$ cat config.mk
export PLATFORM = ihp-sg13g2
export DESIGN_NAME = op_sequencer_flat
export DESIGN_NICKNAME = d
export VERILOG_FILES = /design/src/rtl/op_seq_if.sv /design/src/rtl/op_sequencer.sv /design/src/flat_wrapper.sv
export SDC_FILE = /design/constraint.sdc
export NUM_CORES = 1
export LEC_CHECK = 0
export CORE_UTILIZATION = 61
export DETAILED_ROUTE_END_ITERATION = 10
export DONT_BUFFER_PORTS = 1
export GPL_ROUTABILITY_DRIVEN = 1
export PLACE_DENSITY = 0.81
export SLEW_MARGIN = 20
export SYNTH_ARGS = -nofsm -noshare
export SYNTH_HDL_FRONTEND = slang
export SYNTH_SLANG_ARGS = --single-unit
$ cat constraint.sdc
create_clock -name clk -period 1.9 [get_ports clk]
set_clock_uncertainty 0.15 [all_clocks]
set_input_delay 0.19 -clock clk [delete_from_list [all_inputs] [get_ports clk]]
set_output_delay 0.19 -clock clk [all_outputs]
set_load 0.01 [all_outputs]
$ cat src/rtl/op_seq_if.sv
// Upstream operation request channel and datapath control outputs of op_sequencer.
// Handshake: an operation transfers on a rising clk edge where in_valid && in_ready; in_ready does not depend on in_valid.
interface op_seq_if #(
  parameter int DEPTH = 4
) ();
  localparam int CW = $clog2(DEPTH) + 1;

  logic          in_valid;
  logic          in_ready;
  logic [1:0]    in_op;
  logic [1:0]    in_reg;
  logic [8:0]    in_addr;
  logic          stall;
  logic [1:0]    select;
  logic [1:0]    regnumber;
  logic [8:0]    madd;
  logic          op_active;
  logic          op_done;
  logic          busy;
  logic [CW-1:0] count;
  logic          fsm_state;

  modport master (
    output in_valid, in_op, in_reg, in_addr, stall,
    input  in_ready, select, regnumber, madd, op_active, op_done, busy, count, fsm_state
  );

  modport slave (
    input  in_valid, in_op, in_reg, in_addr, stall,
    output in_ready, select, regnumber, madd, op_active, op_done, busy, count, fsm_state
  );
endinterface

$ cat src/rtl/op_sequencer.sv
// Queues load/store/add/mul operations and holds each one on the datapath controls for a
// per-opcode number of cycles, driving the no-write code (select=10) between operations.
module op_sequencer #(
  parameter int DEPTH      = 4,
  parameter int LD_CYCLES  = 2,
  parameter int ST_CYCLES  = 2,
  parameter int ALU_CYCLES = 1
) (
  input  logic clk,
  input  logic rst,
  op_seq_if.slave bus
);
  localparam int AW = $clog2(DEPTH);
  localparam int CW = AW + 1;

  typedef enum logic {IDLE = 1'b0, EXEC = 1'b1} state_t;

  state_t        state_q, state_d;
  logic [12:0]   mem [DEPTH];
  logic [AW-1:0] wr_ptr, rd_ptr;
  logic [CW-1:0] cnt_q;
  logic [3:0]    ctr_q, ctr_d;
  logic [1:0]    sel_q, sel_d, reg_q, reg_d;
  logic [8:0]    madd_q, madd_d;
  logic          done_q, done_d;
  logic          push, pop, in_ready;
  logic [12:0]   head;

  function automatic logic [3:0] hold_cycles(input logic [1:0] op);
    case (op)
      2'b00:   hold_cycles = 4'(LD_CYCLES - 1);
      2'b01:   hold_cycles = 4'(ST_CYCLES - 1);
      default: hold_cycles = 4'(ALU_CYCLES - 1);
    endcase
  endfunction

  // No full-bypass: a pop in the same cycle does not open a slot when full.
  assign in_ready = (cnt_q < CW'(DEPTH));
  assign push     = bus.in_valid & in_ready;
  assign pop      = (state_q == IDLE) && (cnt_q != '0);
  assign head     = mem[rd_ptr];

  always_ff @(posedge clk) begin
    if (push) mem[wr_ptr] <= {bus.in_op, bus.in_reg, bus.in_addr};
  end

  always_ff @(posedge clk or posedge rst) begin
    if (rst) begin
      wr_ptr <= '0;
      rd_ptr <= '0;
      cnt_q  <= '0;
    end else begin
      if (push) wr_ptr <= wr_ptr + AW'(1);
      if (pop)  rd_ptr <= rd_ptr + AW'(1);
      case ({push, pop})
        2'b10:   cnt_q <= cnt_q + CW'(1);
        2'b01:   cnt_q <= cnt_q - CW'(1);
        default: cnt_q <= cnt_q;
      endcase
    end
  end

  always_ff @(posedge clk or posedge rst) begin
    if (rst) begin
      state_q <= IDLE;
      ctr_q   <= '0;
      sel_q   <= 2'b10;
      reg_q   <= '0;
      madd_q  <= '0;
      done_q  <= 1'b0;
    end else begin
      state_q <= state_d;
      ctr_q   <= ctr_d;
      sel_q   <= sel_d;
      reg_q   <= reg_d;
      madd_q  <= madd_d;
      done_q  <= done_d;
    end
  end

  // Datapath controls are loaded on the pop edge and restored to the idle code on the
  // completing edge, so they are registered and constant for the whole operation.
  always_comb begin
    state_d = state_q;
    ctr_d   = ctr_q;
    sel_d   = sel_q;
    reg_d   = reg_q;
    madd_d  = madd_q;
    done_d  = 1'b0;
    case (state_q)
      IDLE: begin
        if (pop) begin
          state_d = EXEC;
          sel_d   = head[12:11];
          reg_d   = head[10:9];
          madd_d  = head[8:0];
          ctr_d   = hold_cycles(head[12:11]);
        end
      end
      EXEC: begin
        if (!bus.stall) begin
          if (ctr_q == '0) begin
            state_d = IDLE;
            sel_d   = 2'b10;
            reg_d   = '0;
            madd_d  = '0;
            done_d  = 1'b1;
          end else begin
            ctr_d = ctr_q - 4'd1;
          end
        end
      end
      default: state_d = IDLE;
    endcase
  end

  assign bus.in_ready  = in_ready;
  assign bus.select    = sel_q;
  assign bus.regnumber = reg_q;
  assign bus.madd      = madd_q;
  assign bus.op_active = (state_q == EXEC);
  assign bus.op_done   = done_q;
  assign bus.busy      = (state_q != IDLE) || (cnt_q != '0);
  assign bus.count     = cnt_q;
  assign bus.fsm_state = (state_q == EXEC);
endmodule

$ cat src/flat_wrapper.sv
// flat-port wrapper written by rule: the top's interface ports become plain ports
module op_sequencer_flat 
#(
  parameter int DEPTH      = 4,
  parameter int LD_CYCLES  = 2,
  parameter int ST_CYCLES  = 2,
  parameter int ALU_CYCLES = 1
)
  (clk, rst, bus_in_valid, bus_in_op, bus_in_reg, bus_in_addr, bus_stall, bus_in_ready, bus_select, bus_regnumber, bus_madd, bus_op_active, bus_op_done, bus_busy, bus_count, bus_fsm_state);
  op_seq_if #(.DEPTH(DEPTH)) bus_i ();
  input  logic clk;
  input  logic rst;
  input wire logic [$bits(bus_i.in_valid)-1:0] bus_in_valid;
  input wire logic [$bits(bus_i.in_op)-1:0] bus_in_op;
  input wire logic [$bits(bus_i.in_reg)-1:0] bus_in_reg;
  input wire logic [$bits(bus_i.in_addr)-1:0] bus_in_addr;
  input wire logic [$bits(bus_i.stall)-1:0] bus_stall;
  output wire logic [$bits(bus_i.in_ready)-1:0] bus_in_ready;
  output wire logic [$bits(bus_i.select)-1:0] bus_select;
  output wire logic [$bits(bus_i.regnumber)-1:0] bus_regnumber;
  output wire logic [$bits(bus_i.madd)-1:0] bus_madd;
  output wire logic [$bits(bus_i.op_active)-1:0] bus_op_active;
  output wire logic [$bits(bus_i.op_done)-1:0] bus_op_done;
  output wire logic [$bits(bus_i.busy)-1:0] bus_busy;
  output wire logic [$bits(bus_i.count)-1:0] bus_count;
  output wire logic [$bits(bus_i.fsm_state)-1:0] bus_fsm_state;
  assign bus_i.in_valid = bus_in_valid;
  assign bus_i.in_op = bus_in_op;
  assign bus_i.in_reg = bus_in_reg;
  assign bus_i.in_addr = bus_in_addr;
  assign bus_i.stall = bus_stall;
  assign bus_in_ready = bus_i.in_ready;
  assign bus_select = bus_i.select;
  assign bus_regnumber = bus_i.regnumber;
  assign bus_madd = bus_i.madd;
  assign bus_op_active = bus_i.op_active;
  assign bus_op_done = bus_i.op_done;
  assign bus_busy = bus_i.busy;
  assign bus_count = bus_i.count;
  assign bus_fsm_state = bus_i.fsm_state;
  op_sequencer #(.DEPTH(DEPTH), .LD_CYCLES(LD_CYCLES), .ST_CYCLES(ST_CYCLES), .ALU_CYCLES(ALU_CYCLES)) u_core (.clk(clk), .rst(rst), .bus(bus_i));
endmodule
==> impl_metrics.env, run 1 <==
export IMPL_clkSinkCount=78
export IMPL_drt_metal2_wl_um=5220
export IMPL_routedWlPerCell_um=28.8
export IMPL_yosysWarnings=1
export IMPL_worst_ep_required_time_ns=1.97
export IMPL_wirelength_um=9530
export IMPL_crit_slowest_cell="dfrbpq_1"
export IMPL_synthFlopType="dfrbpq_1"
export IMPL_avgSynthCellArea_um2=26.7
export IMPL_power_density_nw_per_um2=781
export IMPL_grt_first_pass_wirelength_um=15500
export IMPL_yosys_register_bits=78
export IMPL_wl_metal4_um=61
export IMPL_p_int_mw=4.57
export IMPL_arrival_ns=1.60
export IMPL_max_stage_delay_ns=0.26
export IMPL_slew_headroom=0.851
export IMPL_grt_pass1_vias=2280
export IMPL_clk_latency_ns=0.33
export IMPL_synthCells=241
export IMPL_clockBufferDepth=2
export IMPL_drt_iter0_drc=124
export IMPL_num_antenna_cells=0
export IMPL_violations="max-fanout violations"
export IMPL_vias=2044
export IMPL_synth_seq_area_share=0.595
export IMPL_cts_htree_levels=4
export IMPL_dp_hpwl_um=6990
export IMPL_drv_cap=0
export IMPL_timing_fmax_ghz=0.653
export IMPL_hold_ws_ns=0.167
export IMPL_clockRootBuffer="buf_4"
export IMPL_net_switching_power_mw=1.18
export IMPL_ys_types=34
export IMPL_fillers=379
export IMPL_finalCritPeriodShare=0.806
export IMPL_ir_worst_vdd_v=0.00923
export IMPL_numCtsBuffers=17
export IMPL_drv_fanout=1
export IMPL_grt_overflow=0
export IMPL_std_cell_rows=26
export IMPL_setup_viol=0
export IMPL_drv_slew=0
export IMPL_metal3WireLength_um=4250
export IMPL_syn_area_um2=6420
export IMPL_drtPass1Iterations=4
export IMPL_place_congestion=0.494
export IMPL_drive_gt1_frac=0.0967
export IMPL_antenna_found_initial=0
export IMPL_cp_cell_sequence="or3_1 > and2_1 > nor2_2 > buf_1 > mux2_1"
export IMPL_tightest_slew_ns=0.374
export IMPL_area_growth_pct=14.7
export IMPL_leakagePower_nw=225
export IMPL_hold_viol_final=0
export IMPL_nets=348
export IMPL_clkSlewWorstSetupHoldPaths_ns=0.03
export IMPL_dpl_cell_count=296
export IMPL_grt_setup_unrepaired="no"
export IMPL_critical_path_class="reg -> reg"
export IMPL_tns_ns=0
export IMPL_post_route_min_period_ns=1.53
export IMPL_grt_max_degree=17
export IMPL_via_per_inst=6.18
export IMPL_die_h_um=138
export IMPL_die_area_um2=18900
export IMPL_numPortBuffers=0
export IMPL_fin_util=0.733
export IMPL_start_kind="flip-flop"
export IMPL_path_max_fanout=8
export IMPL_gr_usage_all_layers=0.0744
export IMPL_power_frac_clock=0.181
export IMPL_cts_resized=0
export IMPL_fp_coreArea_um2=10000
export IMPL_die_w_um=138
export IMPL_hp_class="reg -> reg"
export IMPL_ios=38
export IMPL_pwr_share_comb=0.212
export IMPL_worstSetupEndpointType="flip-flop"
export IMPL_drcViolationCount=0
export IMPL_swShare=0.205
export IMPL_cts_tree="done"
export IMPL_postRouteAntennaNets=0
export IMPL_status="finished, violations left"
export IMPL_p_seq_frac=0.607
export IMPL_n_tap_cell=0
export IMPL_initial_utilization=0.639
export IMPL_stdcell_count=331
-- placed cells by master, fill, tap and decap left out, drive strengths merged, types with 4 or more instances in the layout --
master and count:
inv 9, o21ai 7, a21o 12, tiehi 52, mux2 53, buf 36
dfrbpq 78, xnor2 4, dlygate4sd3 16, mux4 13, nor2 6, and3 13
-- routing by layer --
layer	vias to the layer above	share of wire	global-route usage
Metal1	1080	-	-
Metal2	949	0.55	0.189
Metal3	15	0.45	0.117
Metal4	0	0.0064	0.000488
Metal5	-	0	0
-- logic make-up (layout without fill, tap and decap cells) --
logic type,after synthesis,count (layout),share of synthesized area
flip-flops,78,78,0.595
multiplexers,66,66,0.227
AND/OR/NAND/NOR,45,45,0.0808
AO/OA/AOI/OAI,23,23,0.0395
buffers and inverters,22,61,0.0432
XOR/XNOR,6,6,0.0136
other,1,52,0.00113
-- final timing paths --
check                                    startpoint                 endpoint  slack [ns]  depth (start not counted)
worst max register to register  u_core.bus.count[0]     u_core.bus.select[1]        0.37                          5
min in group asynchronous                       rst  u_core.bus.regnumber[0]        0.38                          2
worst max-delay path            u_core.bus.count[0]     u_core.bus.select[1]        0.37                          5
max in group asynchronous                       rst       u_core.bus.madd[7]        0.82                          4
worst min-delay path              u_core.mem[3][10]        u_core.mem[3][10]        0.17                          1
worst min register to register    u_core.mem[3][10]        u_core.mem[3][10]        0.17                          1
-- power by group through the flow --
stage               combinational [mW]  sequential, mW  clock, mW
floorplan                         1.13            3.36          0
global placement                  1.15            3.50          0
detailed placement                1.19            3.52          0
CTS                               1.23            3.50       1.06
global route                      1.34            3.55       1.13
finish                            1.22            3.49       1.04
-- flip-flops by register name (all words and copies together) (netlist names) --
signal / flops
u_core.mem: 52
u_core.bus.madd: 9
u_core.ctr_q: 4
u_core.bus.count: 3
u_core.bus.regnumber: 2
u_core.bus.select: 2
u_core.rd_ptr: 2
u_core.wr_ptr: 2
u_core.bus.fsm_state: 1
u_core.bus.op_done: 1
-- critical path: cells and delay by family (launching register included) --
| kind | cells | cell delay (ns) |
|---|---|---|
| multiplexers | 1 | 0.20 |
| flip-flops | 1 | 0.26 |
| AND/OR/NAND/NOR | 3 | 0.59 |
| buffers and inverters | 1 | 0.21 |
-- synthesized netlist by cell type (all sizes together) (4+ instances only) --
library cell  instances  area (um2)
xnor2                 4        58.1
mux2                 53         962
dfrbpq               78        3820
buf                  15         238
inv                   7        39.9
and3                 13         165
nor2                  6        54.4
o21ai                 7        63.5
mux4                 13         495
a21o                 12         152
-- area by class of cell --
cell class | count | area [um2] | share of cell area
inverters | 7 | 39.9 | 0.00542
multi-input cells | 140 | 2320 | 0.315
flip-flops and latches | 78 | 3820 | 0.519
repair buffers | 35 | 408 | 0.0554
clock inverters | 2 | 10.9 | 0.00148
tie cells | 52 | 377 | 0.0512
clock buffers | 17 | 392 | 0.0532
-- per-stage QoR --
step | setup WS (ns) | area [um2] | power (mW)
3_3_place_gp | 0.433 | 6700 | 4.66
6_report | 0.368 | 7370 | 5.75
3_5_place_dp | 0.379 | 6700 | 4.70
2_1_floorplan | 0.713 | 6790 | 4.48
5_1_grt | 0.256 | 7370 | 6.02
4_1_cts | 0.367 | 7370 | 5.79
-- repair_timing --
action,4_1_cts,5_1_grt
setup buffers,0,0
hold buffers,16,0
endpoints found under the hold margin,66,0
(Power assumes the default switching activity.)
==> run 2: changes to the inputs <==
- clock period: 1.9 -> 1.6 ns (I/O delays scaled with it)
==> impl_metrics.env, run 2 (synthesis gave the netlist of run 1 again) <==
export IMPL_tightest_slew_ns=0.285
export IMPL_cp_common_cell="buf_1"
export IMPL_drv_fanout=1
export IMPL_post_cts_setup_buffers=0
export IMPL_clkSinkCount=78
export IMPL_fillers=400
export IMPL_critical_path_top_delay_family="simple AND/OR/NAND/NOR gates"
export IMPL_clockBufferDepth=2
export IMPL_net_switching_power_mw=1.42
export IMPL_area_growth_pct=15.8
export IMPL_rrSetupSlack_ns=0.24
export IMPL_nets=352
export IMPL_clk_latency_ns=0.34
export IMPL_clockRootBuffer="buf_4"
export IMPL_antenna_found_initial=0
export IMPL_start_kind="flip-flop"
export IMPL_n_tap_cell=0
export IMPL_max_stage_delay_ns=0.20
export IMPL_drcViolationCount=0
export IMPL_dp_hpwl_um=7330
export IMPL_gr_usage_all_layers=0.0760
export IMPL_finalCritPeriodShare=0.848
export IMPL_drv_cap=0
export IMPL_status="finished, violations left"
export IMPL_initial_utilization=0.639
export IMPL_place_congestion=0.499
export IMPL_swShare=0.207
export IMPL_cts_htree_levels=4
export IMPL_wirelength_um=9800
export IMPL_placement_cell_area_um2=6770
export IMPL_worstSetupEndpointType="flip-flop"
export IMPL_timing_fmax_ghz=0.737
export IMPL_tns_ns=0
export IMPL_clkSlewWorstSetupHoldPaths_ns=0.03
export IMPL_fp_coreArea_um2=10000
export IMPL_final_area_um2=7440
export IMPL_cp_depth=6
export IMPL_layout_common_cells="78 x dfrbpq_1, 53 x mux2_1, 52 x tiehi"
export IMPL_std_cell_rows=26
export IMPL_post_route_min_period_ns=1.36
export IMPL_path_max_fanout=8
export IMPL_die_w_um=138
export IMPL_via_per_inst=6.15
export IMPL_postRouteAntennaNets=0
export IMPL_hp_class="reg -> reg"
export IMPL_arrival_ns=1.43
export IMPL_grt_overflow=0
export IMPL_r2r_start="u_core.bus.count[2]"
export IMPL_power_density_nw_per_um2=925
export IMPL_drtPass1Iterations=4
export IMPL_r2r_end="u_core.ctr_q[0]"
export IMPL_pwr_share_comb=0.218
export IMPL_grt_first_pass_wirelength_um=15600
export IMPL_numPortBuffers=0
export IMPL_grt_pass1_vias=2248
export IMPL_cp_endpoint="u_core.ctr_q[0]"
export IMPL_slew_headroom=0.886
export IMPL_r2r_cells=6
export IMPL_power_frac_clock=0.182
export IMPL_p_seq_frac=0.600
export IMPL_total_power_mw=6.88
export IMPL_critical_path_class="reg -> reg"
export IMPL_ios=38
export IMPL_cts_tree="done"
export IMPL_largest_reg_flops=52
export IMPL_hold_ws_ns=0.167
export IMPL_violations="max-fanout violations"
export IMPL_hold_viol_final=0
export IMPL_crit_slowest_cell="buf_1"
export IMPL_numCtsBuffers=17
export IMPL_largest_register="u_core.mem"
export IMPL_cp_cell_sequence="buf_1 > or3_1 > buf_1 > a22oi_1 > nor3_1 > nand2b_1"
export IMPL_p_int_mw=5.45
export IMPL_hold_buffers=16
export IMPL_routedWlPerCell_um=29.3
export IMPL_cp_num_buf_inv=2
export IMPL_grt_setup_unrepaired="no"
export IMPL_startpoint="u_core.bus.count[2]"
export IMPL_drive_gt1_frac=0.0985
export IMPL_leakagePower_nw=218
export IMPL_grt_max_degree=17
export IMPL_cts_resized=0
export IMPL_drv_slew=0
export IMPL_worst_ep_required_time_ns=1.67
export IMPL_die_area_um2=18900
export IMPL_ir_worst_vdd_v=0.0100
export IMPL_drt_iter0_drc=95
export IMPL_die_h_um=138
export IMPL_num_antenna_cells=0
export IMPL_setup_viol=0
export IMPL_layout_commonest_cell="dfrbpq_1"
export IMPL_vias=2059
## run 2: worst register-to-register path, stage by stage (launching register included)
cell and delay, ns:
dfrbpq_1 0.19, buf_1 0.17, or3_1 0.19, buf_1 0.20
a22oi_1 0.14, nor3_1 0.12, nand2b_1 0.09
## run 2: routing by layer
layer	track usage	up-vias	wire length [um]
Metal3	0.116	33	4280
Metal5	0	-	0
Metal4	0	0	180
Metal2	0.199	942	5340
Metal1	-	1084	-
## run 2: cell type report
type | count | area, um2 | share of cell area
Multi-Input combinational cell | 140 | 2320 | 0.312
Tie cell | 52 | 377 | 0.0507
Timing Repair Buffer | 39 | 479 | 0.0644
Clock buffer | 17 | 392 | 0.0527
Sequential cell | 78 | 3820 | 0.514
Clock inverter | 2 | 10.9 | 0.00146
Inverter | 7 | 39.9 | 0.00537
## run 2: per-stage QoR
step	utilization	instances	worst slack [ns]
3_5_place_dp	0.674	300	0.260
6_report	0.740	335	0.243
4_1_cts	0.740	335	0.241
3_3_place_gp	0.674	300	0.301
5_1_grt	0.740	335	0.129
2_1_floorplan	-	292	0.413
## run 2: power groups by stage
stage	Sequential [mW]	Combinational [mW]	Clock, mW
final	4.13	1.50	1.25
after global routing	4.21	1.63	1.35
after CTS	4.14	1.50	1.27
after detailed placement	4.17	1.46	0
after global placement	4.14	1.43	0
after floorplan	3.98	1.34	0
## run 2: how the worst min path moves through the flow
stage / from / end / slack [ns] / cells past startpoint
2_1_floorplan: bus_in_reg[1] / u_core.mem[0][10] / 0.14 / 1
3_3_place_gp: bus_in_addr[4] / u_core.mem[2][4] / 0.14 / 1
3_5_place_dp: bus_in_addr[4] / u_core.mem[2][4] / 0.14 / 1
4_1_cts: u_core.bus.select[1] / u_core.bus.select[1] / 0.17 / 1
5_1_grt: u_core.bus.select[1] / u_core.bus.select[1] / 0.18 / 1
6_report: u_core.mem[1][7] / u_core.mem[1][7] / 0.17 / 1
==> run 3: changes to the inputs <==
- clock period: 1.6 -> 1.35 ns (I/O delays scaled with it)
==> impl_metrics.env, run 3 (synthesis gave the netlist of run 1 again) <==
export IMPL_drv_cap=0
export IMPL_numCtsBuffers=17
export IMPL_n_tap_cell=0
export IMPL_clk_latency_ns=0.33
export IMPL_post_route_min_period_ns=1.24
export IMPL_clkSlewWorstSetupHoldPaths_ns=0.03
export IMPL_grt_overflow=0
export IMPL_cts_tree="done"
export IMPL_clkSinkCount=78
export IMPL_nets=360
export IMPL_grt_pass1_vias=2290
export IMPL_rrSetupSlack_ns=0.15
export IMPL_antenna_found_initial=0
export IMPL_grt_first_pass_wirelength_um=15500
export IMPL_setup_viol=0
export IMPL_tns_ns=0
export IMPL_r2r_start="u_core.ctr_q[0]"
export IMPL_die_area_um2=18900
export IMPL_largest_reg_flops=52
export IMPL_metal3WireLength_um=4090
export IMPL_start_kind="flip-flop"
export IMPL_drt_iter0_drc=154
export IMPL_placement_cell_area_um2=6840
export IMPL_drcViolationCount=0
export IMPL_tightest_slew_ns=0.252
export IMPL_fillers=375
export IMPL_via_per_inst=5.94
export IMPL_postRouteAntennaNets=0
export IMPL_violations="max-fanout violations"
export IMPL_area_growth_pct=16.8
export IMPL_layout_commonest_cell="dfrbpq_1"
export IMPL_critical_path_class="reg -> out"
export IMPL_dp_hpwl_um=7330
export IMPL_initial_utilization=0.639
export IMPL_wirelength_um=9630
export IMPL_slew_headroom=0.900
export IMPL_worst_ep_required_time_ns=1.07
export IMPL_layout_common_cells="78 x dfrbpq_1, 53 x mux2_1, 52 x tiehi"
export IMPL_clockRootBuffer="buf_4"
export IMPL_min_to="u_core.mem[2][5]"
export IMPL_drive_gt1_frac=0.105
export IMPL_ios=38
export IMPL_r2r_end="u_core.bus.select[1]"
export IMPL_status="finished, violations left"
export IMPL_total_power_mw=8.17
export IMPL_arrival_ns=0.96
export IMPL_holdCritStartpoint="u_core.mem[2][5]"
export IMPL_worstSetupEndpointType="primary output"
export IMPL_place_congestion=0.509
export IMPL_drv_slew=0
export IMPL_leakagePower_nw=218
export IMPL_power_density_nw_per_um2=1090
export IMPL_routedWlPerCell_um=28.1
export IMPL_die_w_um=138
export IMPL_timing_fmax_ghz=0.805
export IMPL_wl_metal4_um=94
export IMPL_drt_metal2_wl_um=5450
export IMPL_clockBufferDepth=2
export IMPL_path_max_fanout=7
export IMPL_hold_depth=1
export IMPL_hold_viol_final=0
export IMPL_hp_class="reg -> reg"
export IMPL_std_cell_rows=26
export IMPL_vias=2038
export IMPL_largest_register="u_core.mem"
export IMPL_grt_setup_unrepaired="no"
export IMPL_die_h_um=138
export IMPL_drv_fanout=1
export IMPL_num_antenna_cells=0
export IMPL_fp_coreArea_um2=10000
export IMPL_r2r_cells=5
export IMPL_grt_max_degree=17
export IMPL_finalCritPeriodShare=0.921
export IMPL_cts_htree_levels=4
export IMPL_fin_util=0.747
export IMPL_drtPass1Iterations=4
export IMPL_hold_ws_ns=0.167
export IMPL_ir_worst_vdd_v=0.00675
export IMPL_gr_usage_all_layers=0.0745
export IMPL_numPortBuffers=0
export IMPL_final_area_um2=7500
-- run 3: what timing repair did --
action                                 CTS  global route
setup endpoints to repair                0             1
endpoints found under the hold margin   64             0
setup buffers                            0             0
hold buffers                            16             0
gates resized for setup                  0             1
-- run 3: layer usage --
metal | track usage | part of all wire | vias up
Metal1 | - | - | 1094
Metal2 | 0.194 | 0.57 | 927
Metal3 | 0.113 | 0.42 | 17
Metal4 | 0.000488 | 0.0098 | 0
Metal5 | 0 | 0 | -
-- run 3: worst max-delay path: stages (launching register included) --
cell      delay [ns]
dfrbpq_1        0.18
buf_1           0.15
or4_1           0.29
-- run 3: worst max path at each step --
stage / startpoint / end / slack, ns / cells after the start
2_1_floorplan: u_core.bus.count[0] / u_core.bus.madd[0] / 0.16 / 7
3_3_place_gp: u_core.bus.count[2] / u_core.bus.select[1] / 0.17 / 5
3_5_place_dp: u_core.bus.count[2] / u_core.bus.select[1] / 0.16 / 5
4_1_cts: u_core.bus.fsm_state / bus_busy / 0.06 / 2
5_1_grt: u_core.bus.count[0] / bus_busy / 0.03 / 2
6_report: u_core.bus.count[0] / bus_busy / 0.11 / 2
-- run 3: power by group --
group,internal (mW),switching (mW)
combinational,1.19,0.698
sequential,4.42,0.398
clock,0.897,0.568
-- run 3: layout make-up --
cell class,instances,area (um2),area share
Sequential cell,78,3820,0.509
Timing Repair Buffer,47,546,0.0728
Inverter,7,39.9,0.00532
Multi-Input combinational cell,140,2320,0.309
Clock buffer,17,392,0.0522
Clock inverter,2,10.9,0.00145
Tie cell,52,377,0.0503
-- run 3: metrics by stage --
step / setup slack (ns) / std cells
3_3_place_gp: 0.174 / 308
3_5_place_dp: 0.161 / 308
4_1_cts: 0.0592 / 343
5_1_grt: 0.0313 / 343
2_1_floorplan: 0.163 / 292
6_report: 0.107 / 343
